File: src/rtl/serial_alu_pkg.sv
// Shared definitions for the bit-serial ALU: default width, opcodes, FSM states
// and the captured command control fields.
package serial_alu_pkg;

  localparam int unsigned WIDTH_DEF = 8;

  localparam logic [1:0] OP_AND = 2'b00;
  localparam logic [1:0] OP_OR  = 2'b01;
  localparam logic [1:0] OP_ADD = 2'b10;
  localparam logic [1:0] OP_SLT = 2'b11;

  typedef enum logic [1:0] {
    ST_IDLE = 2'b00,
    ST_RUN  = 2'b01,
    ST_DONE = 2'b10
  } state_e;

  typedef struct packed {
    logic       a_inv;
    logic       b_inv;
    logic [1:0] op;
  } ctrl_t;

endpackage

File: src/rtl/alu_bit_slice.sv
// One-bit ALU slice: optional operand inversion, then AND / OR / full-add.
module alu_bit_slice
  import serial_alu_pkg::*;
(
  input  logic       a,
  input  logic       b,
  input  logic       a_inv,
  input  logic       b_inv,
  input  logic [1:0] op,
  input  logic       cin,
  output logic       out,
  output logic       cout
);

  logic ai;
  logic bi;

  always_comb begin
    ai   = a ^ a_inv;
    bi   = b ^ b_inv;
    out  = 1'b0;
    cout = 1'b0;
    case (op)
      OP_AND:  out = ai & bi;
      OP_OR:   out = ai | bi;
      default: begin
        out  = ai ^ bi ^ cin;
        cout = (ai & bi) | (ai & cin) | (bi & cin);
      end
    endcase
  end

endmodule

File: src/rtl/serial_alu_seq.sv
// Bit-serial ALU: processes one operand bit per clock LSB first through a
// single slice and carry flop, then presents the result with valid/ready.
module serial_alu_seq
  import serial_alu_pkg::*;
#(
  parameter int unsigned WIDTH = WIDTH_DEF
) (
  input  logic             clk,
  input  logic             rst_n,
  input  logic             in_valid,
  output logic             in_ready,
  input  logic [WIDTH-1:0] a_in,
  input  logic [WIDTH-1:0] b_in,
  input  logic             a_inv,
  input  logic             b_inv,
  input  logic [1:0]       op,
  output logic             out_valid,
  input  logic             out_ready,
  output logic [WIDTH-1:0] result,
  output logic             carry_out,
  output logic             overflow,
  output logic             zero
);

  localparam int unsigned CNT_W = (WIDTH > 1) ? $clog2(WIDTH) : 1;
  localparam logic [CNT_W-1:0] CNT_LAST = CNT_W'(WIDTH - 1);

  state_e           state_q, state_d;
  logic [WIDTH-1:0] a_q, a_d;
  logic [WIDTH-1:0] b_q, b_d;
  ctrl_t            ctrl_q, ctrl_d;
  logic [CNT_W-1:0] cnt_q, cnt_d;
  logic             carry_q, carry_d;
  logic             msb_cin_q, msb_cin_d;
  logic [WIDTH-1:0] sr_q, sr_d;
  logic             in_ready_q, in_ready_d;
  logic             out_valid_q, out_valid_d;
  logic [WIDTH-1:0] result_q, result_d;
  logic             carry_out_q, carry_out_d;
  logic             overflow_q, overflow_d;
  logic             zero_q, zero_d;

  logic             slice_out_c;
  logic             slice_cout_c;
  logic             ovf_c;
  logic             is_arith_c;
  logic [WIDTH-1:0] final_res_c;

  alu_bit_slice u_slice (
    .a     (a_q[cnt_q]),
    .b     (b_q[cnt_q]),
    .a_inv (ctrl_q.a_inv),
    .b_inv (ctrl_q.b_inv),
    .op    (ctrl_q.op),
    .cin   (carry_q),
    .out   (slice_out_c),
    .cout  (slice_cout_c)
  );

  // Final flags: carry register holds MSB carry-out once RUN completes.
  always_comb begin
    is_arith_c  = ctrl_q.op[1];
    ovf_c       = msb_cin_q ^ carry_q;
    final_res_c = sr_q;
    if (ctrl_q.op == OP_SLT) begin
      final_res_c = {{(WIDTH-1){1'b0}}, sr_q[WIDTH-1] ^ ovf_c};
    end
  end

  always_comb begin
    state_d     = state_q;
    a_d         = a_q;
    b_d         = b_q;
    ctrl_d      = ctrl_q;
    cnt_d       = cnt_q;
    carry_d     = carry_q;
    msb_cin_d   = msb_cin_q;
    sr_d        = sr_q;
    out_valid_d = out_valid_q;
    result_d    = result_q;
    carry_out_d = carry_out_q;
    overflow_d  = overflow_q;
    zero_d      = zero_q;

    case (state_q)
      ST_IDLE: begin
        if (in_valid && in_ready_q) begin
          a_d          = a_in;
          b_d          = b_in;
          ctrl_d.a_inv = a_inv;
          ctrl_d.b_inv = b_inv;
          ctrl_d.op    = op;
          carry_d      = b_inv;
          cnt_d        = '0;
          sr_d         = '0;
          state_d      = ST_RUN;
        end
      end
      ST_RUN: begin
        sr_d    = {slice_out_c, sr_q[WIDTH-1:1]};
        carry_d = slice_cout_c;
        if (cnt_q == CNT_LAST) begin
          msb_cin_d = carry_q;
          state_d   = ST_DONE;
        end else begin
          cnt_d = cnt_q + CNT_W'(1);
        end
      end
      ST_DONE: begin
        // First DONE cycle latches the result; later cycles wait for the consumer.
        if (!out_valid_q) begin
          out_valid_d = 1'b1;
          result_d    = final_res_c;
          carry_out_d = is_arith_c & carry_q;
          overflow_d  = is_arith_c & ovf_c;
          zero_d      = (final_res_c == '0);
        end else if (out_ready) begin
          out_valid_d = 1'b0;
          cnt_d       = '0;
          state_d     = ST_IDLE;
        end
      end
      default: begin
        out_valid_d = 1'b0;
        state_d     = ST_IDLE;
      end
    endcase

    in_ready_d = (state_d == ST_IDLE);
  end

  always_ff @(posedge clk or negedge rst_n) begin
    if (!rst_n) begin
      state_q     <= ST_IDLE;
      a_q         <= '0;
      b_q         <= '0;
      ctrl_q      <= '0;
      cnt_q       <= '0;
      carry_q     <= 1'b0;
      msb_cin_q   <= 1'b0;
      sr_q        <= '0;
      in_ready_q  <= 1'b0;
      out_valid_q <= 1'b0;
      result_q    <= '0;
      carry_out_q <= 1'b0;
      overflow_q  <= 1'b0;
      zero_q      <= 1'b0;
    end else begin
      state_q     <= state_d;
      a_q         <= a_d;
      b_q         <= b_d;
      ctrl_q      <= ctrl_d;
      cnt_q       <= cnt_d;
      carry_q     <= carry_d;
      msb_cin_q   <= msb_cin_d;
      sr_q        <= sr_d;
      in_ready_q  <= in_ready_d;
      out_valid_q <= out_valid_d;
      result_q    <= result_d;
      carry_out_q <= carry_out_d;
      overflow_q  <= overflow_d;
      zero_q      <= zero_d;
    end
  end

  assign in_ready  = in_ready_q;
  assign out_valid = out_valid_q;
  assign result    = result_q;
  assign carry_out = carry_out_q;
  assign overflow  = overflow_q;
  assign zero      = zero_q;

endmodule

File: config.mk
export PLATFORM = asap7
export DESIGN_NAME = serial_alu_seq
export DESIGN_NICKNAME = d
export VERILOG_FILES = /design/src/rtl/serial_alu_pkg.sv /design/src/rtl/alu_bit_slice.sv /design/src/rtl/serial_alu_seq.sv
export SDC_FILE = /design/constraint.sdc
export NUM_CORES = 1
export LEC_CHECK = 0
export BUFFER_PORTS_ARGS = -buffer_cell BUFx2_ASAP7_75t_R
export CORE_MARGIN = 2
export CORE_UTILIZATION = 35
export CORNER = WC
export DETAILED_ROUTE_END_ITERATION = 8
export PLACE_DENSITY = 0.66
export SLEW_MARGIN = 20
export SYNTH_ARGS = -nofsm -noshare
export SYNTH_HDL_FRONTEND = slang
export SYNTH_SLANG_ARGS = --single-unit
export TNS_END_PERCENT = 20
File: constraint.sdc
# times in ps, capacitances in fF
create_clock -name clk -period 1040 [get_ports clk]
set_input_delay 104 -clock clk [delete_from_list [all_inputs] [get_ports clk]]
set_output_delay 104 -clock clk [all_outputs]
set_load 1 [all_outputs]
=== Yosys cells after proc, flatten, opt, wreduce, memory -nomap -nowiden ===
Cells that the tools add are included.

* Bits in registers: 48
* Bits of input ports: 24
* Output and inout bits: 13
* Logic and storage cells: 80

* Add/subtract/negate cells: 1
* $lt $le $gt $ge: 1
* Equal/unequal tests: 9
* Mux-type cells: 24
* Bitwise operators: 15
* Reduce and logical (&&, ||, !) cells: 14

{| class="wikitable"
|+ Operators with widths
! kind !! count
|-
| two-way mux 8 bit || 2
|-
| case mux 8 bit (2 select lines) || 1
|-
| two-way mux 3 bit || 4
|-
| case mux 3 bit (3 select lines) || 1
|-
| logical NOT 8 bit || 1
|-
| two-way mux 2 bit || 4
|-
| != test 2 bit (second input constant) || 4
|-
| AND reduction 2 bit || 4
|-
| binary-select mux 1 bit (select 3 bit) || 2
|-
| logical NOT 2 bit || 3
|-
| two-way mux 1 bit || 6
|-
| case mux 1 bit (2 select lines) || 3
|-
| case mux 2 bit (3 select lines) || 1
|-
| bitwise XOR 1 bit || 6
|-
| AND 1 bit || 5
|-
| AND reduction 5 bit || 1
|-
| == test 2 x 1 -> 1 bit (second input constant) || 2
|-
| == test 2 bit (second input constant) || 2
|-
| < comparator 3 x 4 -> 1 bit (second input constant) || 1
|-
| OR reduction 2 bit || 2
|-
| adder 3 x 1 -> 3 bit (second input constant) || 1
|-
| == test 3 bit (second input constant) || 1
|-
| bitwise OR 1 bit || 3
|-
| nonzero test 3 bit || 1
|-
| 3 further kinds || 3
|}

=== Longest topological paths before layout ===
Gate-level depths: netlist of run 1.

* Word-level depth: 8
* Gate-level depth with buffers: 9
* Depth with buffers taken out: 8

=== Cells and area by module ===
Synthesis of run 1 repeated with hierarchy kept, for this count alone.

* Cell total of the unflattened synthesis: 241
* Area, all modules: 36.363 um2

{| class="wikitable"
|+ Modules (own cells, without submodules)
! module !! times used !! cells each !! area each (um2) !! seq. area each (um2)
|-
| serial_alu_seq || 1 || 229 || 34.977 || 18.196
|-
| alu_bit_slice || 1 || 12 || 1.385 || 0.000
|}

=== Least setup slack after synthesis of run 1 ===
OpenSTA, ideal clock, no wires.

* Path kind: reg-to-reg
* Start: register cnt_q[0]
* End: register sr_q[7]
* Library setup time: 34.0 ps
* Arrival time: 441.9 ps
* Required time: 1006.0 ps
* Setup slack: 564.1 ps
* Stages on the path, launching flop included: 9
* Buffers on the path: 1
* Period minus slack after synthesis: 475.9 ps
* Cell sequence: DFFASRHQNx1 > BUFx6f > OA211x2 > OR3x1 > OA21x2 > XNOR2x1 > XOR2x2 > XNOR2x1 > AO21x2

* Longest elaborated chain between the ends: 7
* Elaborated cells on any way between the ends: 12
* Those cells by class: mux: 6; bitwise: 6

{| class="wikitable"
|+ RTL lines
! element !! RTL line !! text
|-
| start, declared || serial_alu_seq.sv:32 || <nowiki>logic [CNT_W-1:0] cnt_q, cnt_d;</nowiki>
|-
| start signal, assigned || serial_alu_seq.sv:153 || <nowiki>cnt_q <= cnt_d;</nowiki>
|-
| binary-select mux 1 bit (select 3 bit) (on tied branches) || serial_alu_seq.sv:50, serial_alu_seq.sv:51 ||
|-
| two-way mux 1 bit (on tied branches) || serial_alu_seq.sv:50, serial_alu_seq.sv:51 ||
|-
| bitwise XOR 1 bit (on tied branches) || alu_bit_slice.sv:19, alu_bit_slice.sv:20 ||
|-
| bitwise XOR 1 bit (2 in series) || alu_bit_slice.sv:27 || <nowiki>out = ai ^ bi ^ cin;</nowiki>
|-
| case mux 1 bit (2 select lines) * || alu_bit_slice.sv:23 || <nowiki>case (op)</nowiki>
|-
| case mux 8 bit (2 select lines) * || serial_alu_seq.sv:85 || <nowiki>case (state_q)</nowiki>
|-
| end signal, assigned || serial_alu_seq.sv:156 || <nowiki>sr_q <= sr_d;</nowiki>
|-
| end, declared || serial_alu_seq.sv:35 || <nowiki>logic [WIDTH-1:0] sr_q, sr_d;</nowiki>
|}

Mark *: on every way between the ends. The rest lies on a longest branch, timed or not. The select of a mux whose other input is x is not followed.
A chain may end at the register's enable or synchronous reset.

=== Final worst setup path of run 1 ===
* Start: register cnt_q[1]
* End: register sr_q[7]

Same word-level chain as after synthesis.

==> summary.json, run 1 <==
{
  "drt_iter0_drc": {"value": 53},
  "postPlaceCellArea": {"value": 40.8, "unit": "um^2"},
  "antenna_violating_nets_post_route": {"value": 0},
  "fp.dieArea": {"value": 196, "unit": "um^2"},
  "fmax": {"value": 1850, "unit": "MHz"},
  "hold_class": {"value": "in2async"},
  "n_antenna_cell": {"value": 0},
  "dpl.cell_count": {"value": 376},
  "dp_worst_setup_slack": {"value": 509, "unit": "ps"},
  "largest_net_degree_at_the_start_of_global_routing": {"value": 38},
  "setup-violations-final": {"value": 0},
  "finalSetupTns": {"value": 0, "unit": "ps"},
  "ys_seq_area_frac": {"value": 0.522},
  "total_leakage_power": {"value": 0.373, "unit": "uW"},
  "multi_input_comb_area": {"value": 14.0, "unit": "um^2"},
  "post-route-min-period": {"value": 542, "unit": "ps"},
  "setup.worst_path.end_class": {"value": "flop"},
  "worst_skew": {"value": 9.28, "unit": "ps"},
  "relSlewSlack": {"value": 0.426},
  "finalWeightedCongestion": {"value": 0.547},
  "grt_first_pass_wirelength": {"value": 983, "unit": "um"},
  "highest_fanout_seen_on_the_critical_path": {"value": 9},
  "wire_per_inst": {"value": 1.53, "unit": "um"},
  "worstMarginPinSlew": {"value": 184, "unit": "ps"},
  "design.final.nets": {"value": 337},
  "detailed_route_wire_length": {"value": 590, "unit": "um"},
  "synthesis.yosys.warnings": {"value": 1},
  "detailroute.via_count": {"value": 2149},
  "finalHoldViolCount": {"value": 0},
  "coreArea": {"value": 96.1, "unit": "um^2"},
  "unique_cell_type_count_in_the_yosys_netlist": {"value": 32},
  "final.period_utilization": {"value": 0.521},
  "number_of_global_route_vias_before_repair": {"value": 1987},
  "fp-row-count": {"value": 36},
  "power.density": {"value": 5030, "unit": "mW/mm^2"},
  "cp.required": {"value": 1097, "unit": "ps"},
  "area_delta_synth_final": {"value": 19.9, "unit": "%"},
  "yosys_register_bits": {"value": 48},
  "floorplan.die.height": {"value": 14.0, "unit": "um"},
  "cts_setup_buffers": {"value": 0},
  "port_buffers": {"value": 36},
  "detailedPlacementHpwl": {"value": 467, "unit": "um"},
  "globalRouteTotalUtil": {"value": 0.0378},
  "cts.path.max_buffers": {"value": 2},
  "synth_cells": {"value": 230},
  "drcViolationCount": {"value": 0},
  "cts_inserted_buffers": {"value": 5},
  "drt-pass1-iter-count": {"value": 3},
  "stdcell_count": {"value": 385},
  "cts_tree": {"value": "done"},
  "number_of_violations_of_the_max_capacitance_limit": {"value": 0},
  "cell_area_after_technology_mapping": {"value": 34.9, "unit": "um^2"},
  "clock_tree.root_cell": {"value": "BUFx2_ASAP7_75t_R"},
  "cts_resized": {"value": 0},
  "starting_density": {"value": 0.363},
  "clock-sinks": {"value": 48},
  "chipWidth": {"value": 14.0, "unit": "um"},
  "arrival": {"value": 599, "unit": "ps"},
  "vias_per_cell": {"value": 5.58},
  "outcome": {"value": "complete, no violations"},
  "htree_levels": {"value": 2},
  "finalInstanceArea": {"value": 41.8, "unit": "um^2"},
  "setup_slack": {"value": 498, "unit": "ps"},
  "setup.worst_path.start_class": {"value": "flop"},
  "finalMaxSlewViolations": {"value": 0},
  "rsz0062_at_grt": {"value": "no"},
  "peakVddDrop": {"value": 1390, "unit": "uV"},
  "postCtsHoldBufs": {"value": 0},
  "worstSetupPathType": {"value": "reg2reg"},
  "synth_area_per_cell": {"value": 0.152, "unit": "um^2"},
  "number_of_fillers_in_the_final_layout": {"value": 507},
  "io_pins": {"value": 37},
  "fraction_of_layout_instances_using_a_drive_strength_above_1": {"value": 0.246},
  "clk_pin_slew_worst_paths": {"value": 61, "unit": "ps"},
  "grt.overflow.total": {"value": 0},
  "worstSkewPairLatency": {"value": 82, "unit": "ps"},
  "seqCellArea": {"value": 18.2, "unit": "um^2"}
}
cell families (layout without fill, tap and decap cells):
group                    after synthesis  after routing  synth area share
flip-flops                            48             48             0.522
buffers and inverters                 43             79            0.0769
AO/OA/AOI/OAI                         63             63             0.193
XOR/XNOR                               6              6            0.0284
other                                  1             48           0.00125
AND/OR/NAND/NOR                       67             67             0.172
adder cells (fa/ha/maj)                2              2           0.00752
cell usage in the layout, fill, tap and decap left out, types with 2 or more instances in the layout:
cell type and instances:
OAI22x1_ASAP7_75t_R 8, AO21x1_ASAP7_75t_R 28, OA21x2_ASAP7_75t_R 8, XNOR2x2_ASAP7_75t_R 3
BUFx2_ASAP7_75t_R 44, DFFASRHQNx1_ASAP7_75t_R 48, BUFx4f_ASAP7_75t_R 2, XNOR2x1_ASAP7_75t_R 2
AND4x1_ASAP7_75t_R 6, NAND2x1_ASAP7_75t_R 15, AND2x2_ASAP7_75t_R 3, OR3x1_ASAP7_75t_R 14
AND3x1_ASAP7_75t_R 3, NOR2x1_ASAP7_75t_R 23, OA211x2_ASAP7_75t_R 5, INVx1_ASAP7_75t_R 28
MAJx2_ASAP7_75t_R 2, OAI21x1_ASAP7_75t_R 9, BUFx10_ASAP7_75t_R 3, TIEHIx1_ASAP7_75t_R 48
through the flow:
| stage | util | hold slack [ps] | total power [uW] |
|---|---|---|---|
| floorplan | - | 75.8 | 181 |
| global placement | 0.422 | 82.2 | 190 |
| detailed placement | 0.425 | 82.9 | 192 |
| CTS | 0.431 | 10.7 | 212 |
| global route | 0.436 | 5.34 | 220 |
| finish | 0.436 | 11.3 | 210 |
layer usage:
| layer | track usage | part of all wire | wire, um | up-vias |
|---|---|---|---|---|
| M1 | - | - | - | 875 |
| M2 | 0.0832 | 0.39 | 230 | 1177 |
| M3 | 0.0699 | 0.47 | 275 | 81 |
| M4 | 0.0230 | 0.11 | 66 | 16 |
| M5 | 0.00972 | 0.031 | 18 | 0 |
| M6 | 0 | 0 | 0 | 0 |
| M7 | 0 | 0 | 0 | - |
final timing paths:
path	start	end	slack [ps]	depth (start not counted)
min	rst_n	result[3]$_DFFE_PN0P_	11	1
max reg2reg	cnt_q[1]$_DFFE_PN0P_	sr_q[7]$_DFFE_PN0P_	498	7
min reg2reg	result[4]$_DFFE_PN0P_	result[4]$_DFFE_PN0P_	79	1
max in group asynchronous	rst_n	a_q[0]$_DFFE_PN0P_	835	4
min in group clk	b_in[1]	b_q[1]$_DFFE_PN0P_	40	2
max	cnt_q[1]$_DFFE_PN0P_	sr_q[7]$_DFFE_PN0P_	498	7
sequential cells by signal, indices dropped and copies added (netlist names), 2 cells and up:
signal   cells
ctrl_q       4
result       8
sr_q         8
b_q          8
state_q      2
cnt_q        3
a_q          8
synth_stat cells, drive strengths merged:
master	number	area share
AND2	3	0.0075
AND3	3	0.0075
AND4	6	0.018
AO21	29	0.073
AO222	1	0.0050
AO32	1	0.0033
AOI21	1	0.0033
AOI22	1	0.0042
BUF	13	0.036
DFFASRHQN	48	0.52
INV	30	0.041
MAJ	2	0.0075
NAND2	15	0.038
NOR2	23	0.058
OA21	8	0.023
OA211	5	0.017
OAI21	9	0.030
OAI22	8	0.033
OR2	2	0.0059
OR3	14	0.035
OR4	1	0.0029
TIEHI	1	0.0013
XNOR2	5	0.024
XOR2	1	0.0046
report_power, final:
| part | switching, uW | total, uW | internal, uW |
|---|---|---|---|
| logic | 43.8 | 102 | 57.6 |
| clock network | 12.5 | 20.2 | 7.76 |
| registers | 22.0 | 88.5 | 66.4 |
area by class of cell:
type                    count  share of cell area
clock buffers               7              0.0153
inverters                  30              0.0341
multi-input cells         138               0.334
flip-flops and latches     48               0.435
well taps                  72              0.0502
tie cells                  48              0.0502
repair buffers             42              0.0815
worst max-delay path, stage by stage (launching register included):
cell	delay (ps)
DFFASRHQNx1_ASAP7_75t_R	172
OA211x2_ASAP7_75t_R	100
OR3x1_ASAP7_75t_R	46
OA21x2_ASAP7_75t_R	30
XNOR2x1_ASAP7_75t_R	41
XOR2x2_ASAP7_75t_R	60
XNOR2x1_ASAP7_75t_R	31
AO21x2_ASAP7_75t_R	35
Power figures use the tool's default switching activity.
==> run 2, diff against run 1 <==
--- a/config.mk
+++ b/config.mk
@@ -5,12 +5,13 @@
 export SDC_FILE = /design/constraint.sdc
 export NUM_CORES = 1
 export LEC_CHECK = 0
+export ABC_AREA = 1
 export BUFFER_PORTS_ARGS = -buffer_cell BUFx2_ASAP7_75t_R
 export CORE_MARGIN = 2
 export CORE_UTILIZATION = 35
 export CORNER = WC
 export DETAILED_ROUTE_END_ITERATION = 8
-export PLACE_DENSITY = 0.66
+export PLACE_DENSITY = 0.65
 export SLEW_MARGIN = 20
 export SYNTH_ARGS = -nofsm -noshare
 export SYNTH_HDL_FRONTEND = slang
==> constraint.sdc (replaced) <==
# times in ps, capacitances in fF
create_clock -name clk -period 500 [get_ports clk]
set_input_delay 50 -clock clk [delete_from_list [all_inputs] [get_ports clk]]
set_output_delay 50 -clock clk [all_outputs]
set_load 1 [all_outputs]
==> run 2 against run 1 <==
  * Clock power increased by 130%
  * Via count is 24% higher
  * Setup slack got worse by 470 ps
  * Register-to-register slack got worse by 470 ps
  * Worst hold slack worse by 4.1 ps
  * Power rose by 130%
  * Area after synthesis is 13% higher
  * Cell count is 21% higher
  * Critical endpoint unchanged
  * Sequential power is 84% higher
  * Routed wire length is 23% higher
  * Synthesized cell count up 23%
  * First-iteration DRC count up 1.9%
==> summary.json, run 2 <==
{
  "synth_top_cells_by_area": {"value": "DFFASRHQNx1_ASAP7_75t_R, AO21x1_ASAP7_75t_R, NOR2x1_ASAP7_75t_R"},
  "setup_slack": {"value": 30.7, "unit": "ps", "change": "-467 ps"},
  "worstSetupPathType": {"value": "reg2reg"},
  "unique_cell_type_count_in_the_yosys_netlist": {"value": 32, "change": "unchanged"},
  "cts_tree": {"value": "done"},
  "finalInstanceArea": {"value": 47.4, "unit": "um^2", "change": "+13%"},
  "synth_cells": {"value": 283, "change": "+23%"},
  "io_pins": {"value": 37, "change": "unchanged"},
  "clk_pin_slew_worst_paths": {"value": 69, "unit": "ps", "change": "+8 ps"},
  "hold_class": {"value": "in2reg"},
  "worst_setup_path_startpoint": {"value": "cnt_q[1]$_DFFE_PN0P_"},
  "detailroute.via_count": {"value": 2664, "change": "+24%"},
  "power_frac_comb": {"value": 0.564, "change": "+0.081"},
  "async_flop_share": {"value": 1.00, "change": "unchanged"},
  "design.final.nets": {"value": 411, "change": "+22%"},
  "worstMarginPinSlew": {"value": 207, "unit": "ps", "change": "+23.1 ps"},
  "power.net_switching": {"value": 209, "unit": "uW", "change": "+170%"},
  "relSlewSlack": {"value": 0.354, "change": "-0.0720"},
  "cell_area_after_technology_mapping": {"value": 39.3, "unit": "um^2", "change": "+13%"},
  "synth_top_area_share": {"value": 0.463, "change": "-0.0586"},
  "dp_worst_setup_slack": {"value": 41.1, "unit": "ps", "change": "-468 ps"},
  "highest_fanout_seen_on_the_critical_path": {"value": 12, "change": "+3"},
  "floorplan.die.height": {"value": 14.6, "unit": "um", "change": "+4.4%"},
  "ys_seq_area_frac": {"value": 0.463, "change": "-0.0586"},
  "hold_path.startpoint": {"value": "b_in[4]"},
  "power.density": {"value": 10100, "unit": "mW/mm^2", "change": "+100%"},
  "p_int": {"value": 268, "unit": "uW", "change": "+100%"},
  "final_cell_mix": {"value": "BUFx2_ASAP7_75t_R, DFFASRHQNx1_ASAP7_75t_R, TIEHIx1_ASAP7_75t_R"},
  "yosys-top-cells-count": {"value": "DFFASRHQNx1_ASAP7_75t_R, INVx1_ASAP7_75t_R, AO21x1_ASAP7_75t_R"},
  "fp.dieArea": {"value": 213, "unit": "um^2", "change": "+9.0%"},
  "swShare": {"value": 0.437, "change": "+0.0650"},
  "grt_first_pass_wirelength": {"value": 1180, "unit": "um", "change": "+20%"},
  "crit_path_max_incr_delay": {"value": 103, "unit": "ps", "change": "-69 ps"},
  "setup.worst_path.end_class": {"value": "flop"},
  "r2r-end": {"value": "sr_q[7]$_DFFE_PN0P_"},
  "drt_iter0_drc": {"value": 54, "change": "+1.9%"},
  "reg2reg_slack": {"value": 31, "unit": "ps", "change": "-467 ps"},
  "fmax": {"value": 2130, "unit": "MHz", "change": "+15%"},
  "cpMostUsedCell": {"value": "NOR2x1_ASAP7_75t_R"},
  "grt.overflow.total": {"value": 0, "change": "unchanged"},
  "number_of_fillers_in_the_final_layout": {"value": 573, "change": "+13%"},
  "synth_area_per_cell": {"value": 0.139, "unit": "um^2", "change": "-8.4%"},
  "area_delta_synth_final": {"value": 20.6, "unit": "%"},
  "wirelength_m2": {"value": 288, "unit": "um", "change": "+25%"},
  "post-synth-top-count-cell": {"value": "DFFASRHQNx1_ASAP7_75t_R"},
  "synth_top_flop_cell": {"value": "DFFASRHQNx1_ASAP7_75t_R"},
  "clock-sinks": {"value": 48, "change": "unchanged"},
  "number_of_global_route_vias_before_repair": {"value": 2479, "change": "+25%"},
  "cts.path.max_buffers": {"value": 2, "change": "unchanged"},
  "rsz0062_at_grt": {"value": "no"},
  "starting_density": {"value": 0.364, "change": "+0.000598"},
  "routed-wl-m4": {"value": 44, "unit": "um", "change": "-33%"},
  "reg2reg_depth": {"value": 13, "change": "+6"},
  "coreArea": {"value": 108, "unit": "um^2", "change": "+12%"},
  "power.sequential.fraction": {"value": 0.341, "change": "-0.080"},
  "n_antenna_cell": {"value": 0, "change": "unchanged"},
  "drcViolationCount": {"value": 0, "change": "unchanged"},
  "worst_skew": {"value": 12.2, "unit": "ps", "change": "+2.97 ps"},
  "arrival": {"value": 534, "unit": "ps", "change": "-65 ps"},
  "min_to": {"value": "b_q[4]$_DFFE_PN0P_"},
  "r2r_start": {"value": "cnt_q[1]$_DFFE_PN0P_"},
  "final.period_utilization": {"value": 0.939, "change": "+0.418"},
  "layout.cells.most_common": {"value": "BUFx2_ASAP7_75t_R"},
  "fin_worst_hold_slack": {"value": 7.25, "unit": "ps", "change": "-4.05 ps"},
  "critical_path.slowest_cell": {"value": "DFFASRHQNx1_ASAP7_75t_R"},
  "power_frac_clock": {"value": 0.096, "change": "about the same"},
  "chipWidth": {"value": 14.6, "unit": "um", "change": "+4.4%"},
  "drt-pass1-iter-count": {"value": 4, "change": "+1"},
  "post-route-min-period": {"value": 469, "unit": "ps", "change": "-72.6 ps"},
  "finalWeightedCongestion": {"value": 0.550, "change": "+0.53%"},
  "setup-violations-final": {"value": 0, "change": "unchanged"},
  "synth_top_cell_by_area": {"value": "DFFASRHQNx1_ASAP7_75t_R"},
  "fraction_of_layout_instances_using_a_drive_strength_above_1": {"value": 0.263, "change": "+0.0169"},
  "antenna_violating_nets_post_route": {"value": 0, "change": "unchanged"},
  "clock_tree.root_cell": {"value": "BUFx2_ASAP7_75t_R"},
  "postPlaceCellArea": {"value": 45.0, "unit": "um^2", "change": "+10%"},
  "port_buffers": {"value": 36, "change": "unchanged"},
  "detailedPlacementHpwl": {"value": 567, "unit": "um", "change": "+22%"},
  "finalHoldViolCount": {"value": 0, "change": "unchanged"},
  "detailed_route_wire_length": {"value": 723, "unit": "um", "change": "+23%"},
  "globalRouteTotalUtil": {"value": 0.0421, "change": "+0.00431"},
  "dpl.cell_count": {"value": 433, "change": "+15%"},
  "synthesis.yosys.warnings": {"value": 1, "change": "unchanged"},
  "cp.required": {"value": 564, "unit": "ps", "change": "-532 ps"},
  "number_of_violations_of_the_max_capacitance_limit": {"value": 0, "change": "unchanged"},
  "path_cells": {"value": "BUFx5 -> INVx8 -> NOR2x1 -> NOR2x1 -> NOR2x1 -> INVx1 -> AOI21x1 -> NOR2x2 -> NOR2x2 -> NOR2x1 -> NOR2x1 -> AOI21x1 -> NAND2x2"},
  "total_leakage_power": {"value": 0.419, "unit": "uW", "change": "+12%"},
  "worstSkewPairLatency": {"value": 88, "unit": "ps", "change": "+7 ps"},
  "setup.worst_path.start_class": {"value": "flop"},
  "fp-row-count": {"value": 38, "change": "+5.6%"},
  "vias_per_cell": {"value": 5.74, "change": "+2.9%"},
  "m3_wirelength": {"value": 364, "unit": "um", "change": "+32%"},
  "min_path_cells": {"value": 3},
  "htree_levels": {"value": 2, "change": "unchanged"},
  "largest_net_degree_at_the_start_of_global_routing": {"value": 31, "change": "-18%"},
  "cts_setup_buffers": {"value": 0, "change": "unchanged"},
  "finalSetupTns": {"value": 0, "unit": "ps", "change": "unchanged"},
  "stdcell_count": {"value": 464, "change": "+21%"},
  "finalMaxSlewViolations": {"value": 0, "change": "unchanged"},
  "outcome": {"value": "complete, no violations"},
  "multi_input_comb_area": {"value": 16.6, "unit": "um^2", "change": "+19%"},
  "peakVddDrop": {"value": 2310, "unit": "uV", "change": "+66%"},
  "cts_inserted_buffers": {"value": 5, "change": "unchanged"},
  "seqCellArea": {"value": 18.2, "unit": "um^2", "change": "unchanged"},
  "yosys_register_bits": {"value": 48, "change": "unchanged"},
  "wire_per_inst": {"value": 1.56, "unit": "um", "change": "+1.7%"}
}
[run 2: stage by stage]
step,total power (uW),util
finish,478,0.439
global route,500,0.439
CTS,480,0.438
detailed placement,434,0.417
global placement,430,0.417
floorplan,412,-
[run 2: kinds of logic after synthesis]
| kind of cell | after synthesis | share of synthesized area |
|---|---|---|
| other | 1 | 0.00111 |
| and+or+nand+nor | 79 | 0.191 |
| DFF | 48 | 0.463 |
| buffers and inverters | 69 | 0.114 |
| xor gates and xnor gates | 3 | 0.0126 |
| AOI/OAI and AO/OA | 83 | 0.219 |
[run 2: worst max-delay path: cells and delay by family, from the launching register on]
kind / cells / cell delay [ps]
and+or+nand+nor: 8 / 191
DFF: 1 / 103
buffers and inverters: 3 / 100
AOI/OAI and AO/OA: 2 / 48
[run 2: area by class of cell]
cell class	count	share of cell area
clock inverter	2	0.00338
timing repair buffer	68	0.106
clock buffer	6	0.0120
multi-input combinational	165	0.350
tap	76	0.0467
inverter	51	0.0535
tie	48	0.0443
sequential	48	0.384
[run 2: how the worst max path moves through the flow]
stage	endpoint	slack (ps)	cells past startpoint
final	sr_q[7]$_DFFE_PN0P_	31	13
after CTS	sr_q[7]$_DFFE_PN0P_	32	13
after detailed placement	sr_q[7]$_DFFE_PN0P_	41	13
after global placement	sr_q[7]$_DFFE_PN0P_	53	13
after floorplan	sr_q[7]$_DFFE_PN0P_	57	13
after global routing	sr_q[7]$_DFFE_PN0P_	12	12
[run 2: power groups by stage]
| stage | combinational [uW] | clock (uW) | sequential (uW) |
|---|---|---|---|
| 4_1_cts | 271 | 46.5 | 163 |
| 3_5_place_dp | 269 | 0 | 165 |
| 3_3_place_gp | 265 | 0 | 165 |
| 5_1_grt | 286 | 49.2 | 166 |
| 2_1_floorplan | 250 | 0 | 162 |
| 6_report | 269 | 45.6 | 163 |
[run 2: what timing repair did]
item                                   4_1_cts  5_1_grt
endpoints found under the hold margin       50        2
resized for setup                            0        0
hold buffers                                21        2
[run 2: metal layers]
metal,track usage,share of wire,up-vias
M6,0,0,0
M1,-,-,1063
M7,0,0,-
M4,0.0120,0.061,28
M2,0.0912,0.40,1457
M3,0.0860,0.50,116
M5,0.0155,0.036,0
==> run 3, diff against run 2 <==
--- a/config.mk
+++ b/config.mk
@@ -8,10 +8,10 @@
 export ABC_AREA = 1
 export BUFFER_PORTS_ARGS = -buffer_cell BUFx2_ASAP7_75t_R
 export CORE_MARGIN = 2
-export CORE_UTILIZATION = 35
+export CORE_UTILIZATION = 40
 export CORNER = WC
 export DETAILED_ROUTE_END_ITERATION = 8
-export PLACE_DENSITY = 0.65
+export PLACE_DENSITY = 0.71
 export SLEW_MARGIN = 20
 export SYNTH_ARGS = -nofsm -noshare
 export SYNTH_HDL_FRONTEND = slang
==> run 3 against run 2 <==
  * Clock skew decreased by 1.3 ps
  * Sequential power about the same
  * Cell count increased by 0.43%
  * Via count increased by 1.6%
  * Power increased by 1.1%
  * Routed wire length increased by 0.14%
  * Register-to-register slack got worse by 11 ps
  * Non-clock buffer count increased by 6
  * Highest routed layer unchanged
==> summary.json, run 3 (synthesized netlist as in run 2, its figures left out) <==
{
  "detailed_route_wire_length": {"value": 724, "unit": "um", "change": "+0.14%"},
  "drt_iter0_drc": {"value": 57, "change": "+5.6%"},
  "cpMostUsedCell": {"value": "NOR2x1_ASAP7_75t_R"},
  "floorplan.die.height": {"value": 13.9, "unit": "um", "change": "-4.7%"},
  "antenna_violating_nets_post_route": {"value": 0, "change": "unchanged"},
  "crit_path_max_incr_delay": {"value": 129, "unit": "ps", "change": "+25 ps"},
  "number_of_violations_of_the_max_capacitance_limit": {"value": 0, "change": "unchanged"},
  "path_cells": {"value": "BUFx6f -> INVx8 -> NOR2x1 -> NOR2x1 -> NOR2x1 -> INVx1 -> AOI21x1 -> NOR2x2 -> NOR2x2 -> NOR2x1 -> NOR2x1 -> AOI21x1 -> NAND2x2"},
  "clock_tree.root_cell": {"value": "BUFx2_ASAP7_75t_R"},
  "detailedPlacementHpwl": {"value": 567, "unit": "um", "change": "about the same"},
  "worstSkewPairLatency": {"value": 86, "unit": "ps", "change": "-3 ps"},
  "finalMaxSlewViolations": {"value": 0, "change": "unchanged"},
  "highest_fanout_seen_on_the_critical_path": {"value": 7, "change": "-5"},
  "setup.worst_path.start_class": {"value": "flop"},
  "largest_net_degree_at_the_start_of_global_routing": {"value": 30, "change": "-3.2%"},
  "htree_levels": {"value": 2, "change": "unchanged"},
  "final_cell_mix": {"value": "BUFx2_ASAP7_75t_R, DFFASRHQNx1_ASAP7_75t_R, TIEHIx1_ASAP7_75t_R"},
  "critical_path.slowest_cell": {"value": "DFFASRHQNx1_ASAP7_75t_R"},
  "worst_skew": {"value": 10.9, "unit": "ps", "change": "-1.32 ps"},
  "starting_density": {"value": 0.411, "change": "+0.0476"},
  "final.period_utilization": {"value": 0.960, "change": "+0.0213"},
  "worstSetupPathType": {"value": "reg2reg"},
  "fraction_of_layout_instances_using_a_drive_strength_above_1": {"value": 0.274, "change": "+0.0112"},
  "number_of_global_route_vias_before_repair": {"value": 2514, "change": "+1.4%"},
  "worstPathBufferInverterCount": {"value": 3, "change": "unchanged"},
  "r2r_start": {"value": "cnt_q[1]$_DFFE_PN0P_"},
  "port_buffers": {"value": 36, "change": "unchanged"},
  "global_route.usage.m3": {"value": 0.0909, "change": "+0.00493"},
  "total_leakage_power": {"value": 0.426, "unit": "uW", "change": "+1.8%"},
  "fin_worst_hold_slack": {"value": 7.15, "unit": "ps", "change": "-0.0921 ps"},
  "m2_usage": {"value": 0.104, "change": "+0.0128"},
  "clock-sinks": {"value": 48, "change": "unchanged"},
  "io_pins": {"value": 37, "change": "unchanged"},
  "cp.required": {"value": 559, "unit": "ps", "change": "-6 ps"},
  "coreArea": {"value": 95.5, "unit": "um^2", "change": "-12%"},
  "detailroute.via_count": {"value": 2706, "change": "+1.6%"},
  "worst_setup_path_startpoint": {"value": "cnt_q[1]$_DFFE_PN0P_"},
  "path_delay_family": {"value": "simple AND/OR/NAND/NOR gates"},
  "finalHoldViolCount": {"value": 0, "change": "unchanged"},
  "hold_class": {"value": "in2reg"},
  "fp-row-count": {"value": 36, "change": "-5.3%"},
  "arrival": {"value": 539, "unit": "ps", "change": "+5 ps"},
  "n_antenna_cell": {"value": 0, "change": "unchanged"},
  "relSlewSlack": {"value": 0.400, "change": "+0.0460"},
  "routed-wl-m4": {"value": 53, "unit": "um", "change": "+20%"},
  "drcViolationCount": {"value": 0, "change": "unchanged"},
  "globalRouteTotalUtil": {"value": 0.0461, "change": "+0.00402"},
  "vias_per_cell": {"value": 5.81, "change": "+1.1%"},
  "peakVddDrop": {"value": 2620, "unit": "uV", "change": "+14%"},
  "clk_pin_slew_worst_paths": {"value": 71, "unit": "ps", "change": "+2 ps"},
  "cts_tree": {"value": "done"},
  "chipWidth": {"value": 13.9, "unit": "um", "change": "-4.7%"},
  "setup.worst_path.end_class": {"value": "flop"},
  "grt.busiest_layer": {"value": "M2"},
  "reg2reg_depth": {"value": 13, "change": "unchanged"},
  "cts_inserted_buffers": {"value": 5, "change": "unchanged"},
  "fmax": {"value": 2080, "unit": "MHz", "change": "-2.2%"},
  "drt-pass1-iter-count": {"value": 3, "change": "-1"},
  "area_delta_synth_final": {"value": 21.7, "unit": "%"},
  "m3_wirelength": {"value": 351, "unit": "um", "change": "-3.6%"},
  "grt_util_m4": {"value": 0.0146, "change": "+0.00259"},
  "fp.dieArea": {"value": 194, "unit": "um^2", "change": "-9.2%"},
  "design.final.nets": {"value": 417, "change": "+1.5%"},
  "grt_first_pass_wirelength": {"value": 1200, "unit": "um", "change": "+2.0%"},
  "post-route-min-period": {"value": 480, "unit": "ps", "change": "+10.7 ps"},
  "outcome": {"value": "complete, no violations"},
  "min_path_cells": {"value": 3, "change": "unchanged"},
  "setup-violations-final": {"value": 0, "change": "unchanged"},
  "wire_per_inst": {"value": 1.55, "unit": "um", "change": "-0.29%"},
  "layout.cells.most_common": {"value": "BUFx2_ASAP7_75t_R"},
  "hold_path.startpoint": {"value": "b_in[7]"},
  "cts.path.max_buffers": {"value": 2, "change": "unchanged"},
  "finalInstanceArea": {"value": 47.8, "unit": "um^2", "change": "+0.86%"},
  "worstMarginPinSlew": {"value": 192, "unit": "ps", "change": "-14.7 ps"},
  "worst-path-stages": {"value": 13, "change": "unchanged"},
  "power.density": {"value": 10100, "unit": "mW/mm^2", "change": "+0.21%"},
  "wirelength_m2": {"value": 291, "unit": "um", "change": "+1.0%"},
  "grt.overflow.total": {"value": 0, "change": "unchanged"},
  "postPlaceCellArea": {"value": 44.9, "unit": "um^2", "change": "-0.19%"},
  "finalWeightedCongestion": {"value": 0.552, "change": "+0.42%"}
}
run 3: final timing paths:
kind                                  endpoint  slack [ps]
max                        sr_q[7]$_DFFE_PN0P_          20
min                         b_q[7]$_DFFE_PN0P_           7
max reg2reg                sr_q[7]$_DFFE_PN0P_          20
min reg2reg                   zero$_DFFE_PN0P_          98
max in group asynchronous   b_q[1]$_DFFE_PN0P_         343
min in group asynchronous  sr_q[2]$_DFFE_PN0P_          11
run 3: worst min-delay path, delay by kind of cell:
family | cells | cell delay, ps
buffers and inverters | 2 | 49
AOI/OAI and AO/OA | 1 | 30
run 3: layout make-up:
cell class / count / area, um^2
tie cells: 48 / 2.10
clock inverters: 2 / 0.175
fillers: 495 / 47.7
repair buffers: 74 / 5.57
multi-input cells: 165 / 16.6
well taps: 72 / 2.10
inverters: 51 / 2.54
clock buffers: 6 / 0.539
flip-flops and latches: 48 / 18.2
run 3: what timing repair did:
action                     CTS  global route
hold endpoints to repair    42            12
setup endpoints to repair    0             2
setup buffers                0             3
hold buffers                14            12
gates resized for setup      0             3
run 3: metrics by stage:
| step | std cells | total power [uW] | worst slack (ps) | TNS [ps] | util |
|---|---|---|---|---|---|
| detailed placement | 429 | 436 | 20.5 | 0 | 0.470 |
| floorplan | 330 | 412 | 57.4 | 0 | - |
| finish | 466 | 483 | 20.1 | 0 | 0.501 |
| global placement | 429 | 431 | 31.7 | 0 | 0.470 |
| global route | 466 | 506 | -1.45 | -1.45 | 0.501 |
| CTS | 451 | 480 | 9.89 | 0 | 0.488 |
run 3: routing by layer:
layer  vias to the layer above  part of all wire
M3                         123              0.48
M5                           0             0.037
M4                          27             0.073
M6                           0                 0
M7                           -                 0
M2                        1481              0.40
M1                        1075                 -
run 3: where the power goes:
part | leakage [uW] | switching [uW] | internal, uW
sequential | 0.104 | 30.3 | 135
clock | 0.0108 | 29.0 | 15.3
combinational | 0.312 | 152 | 121
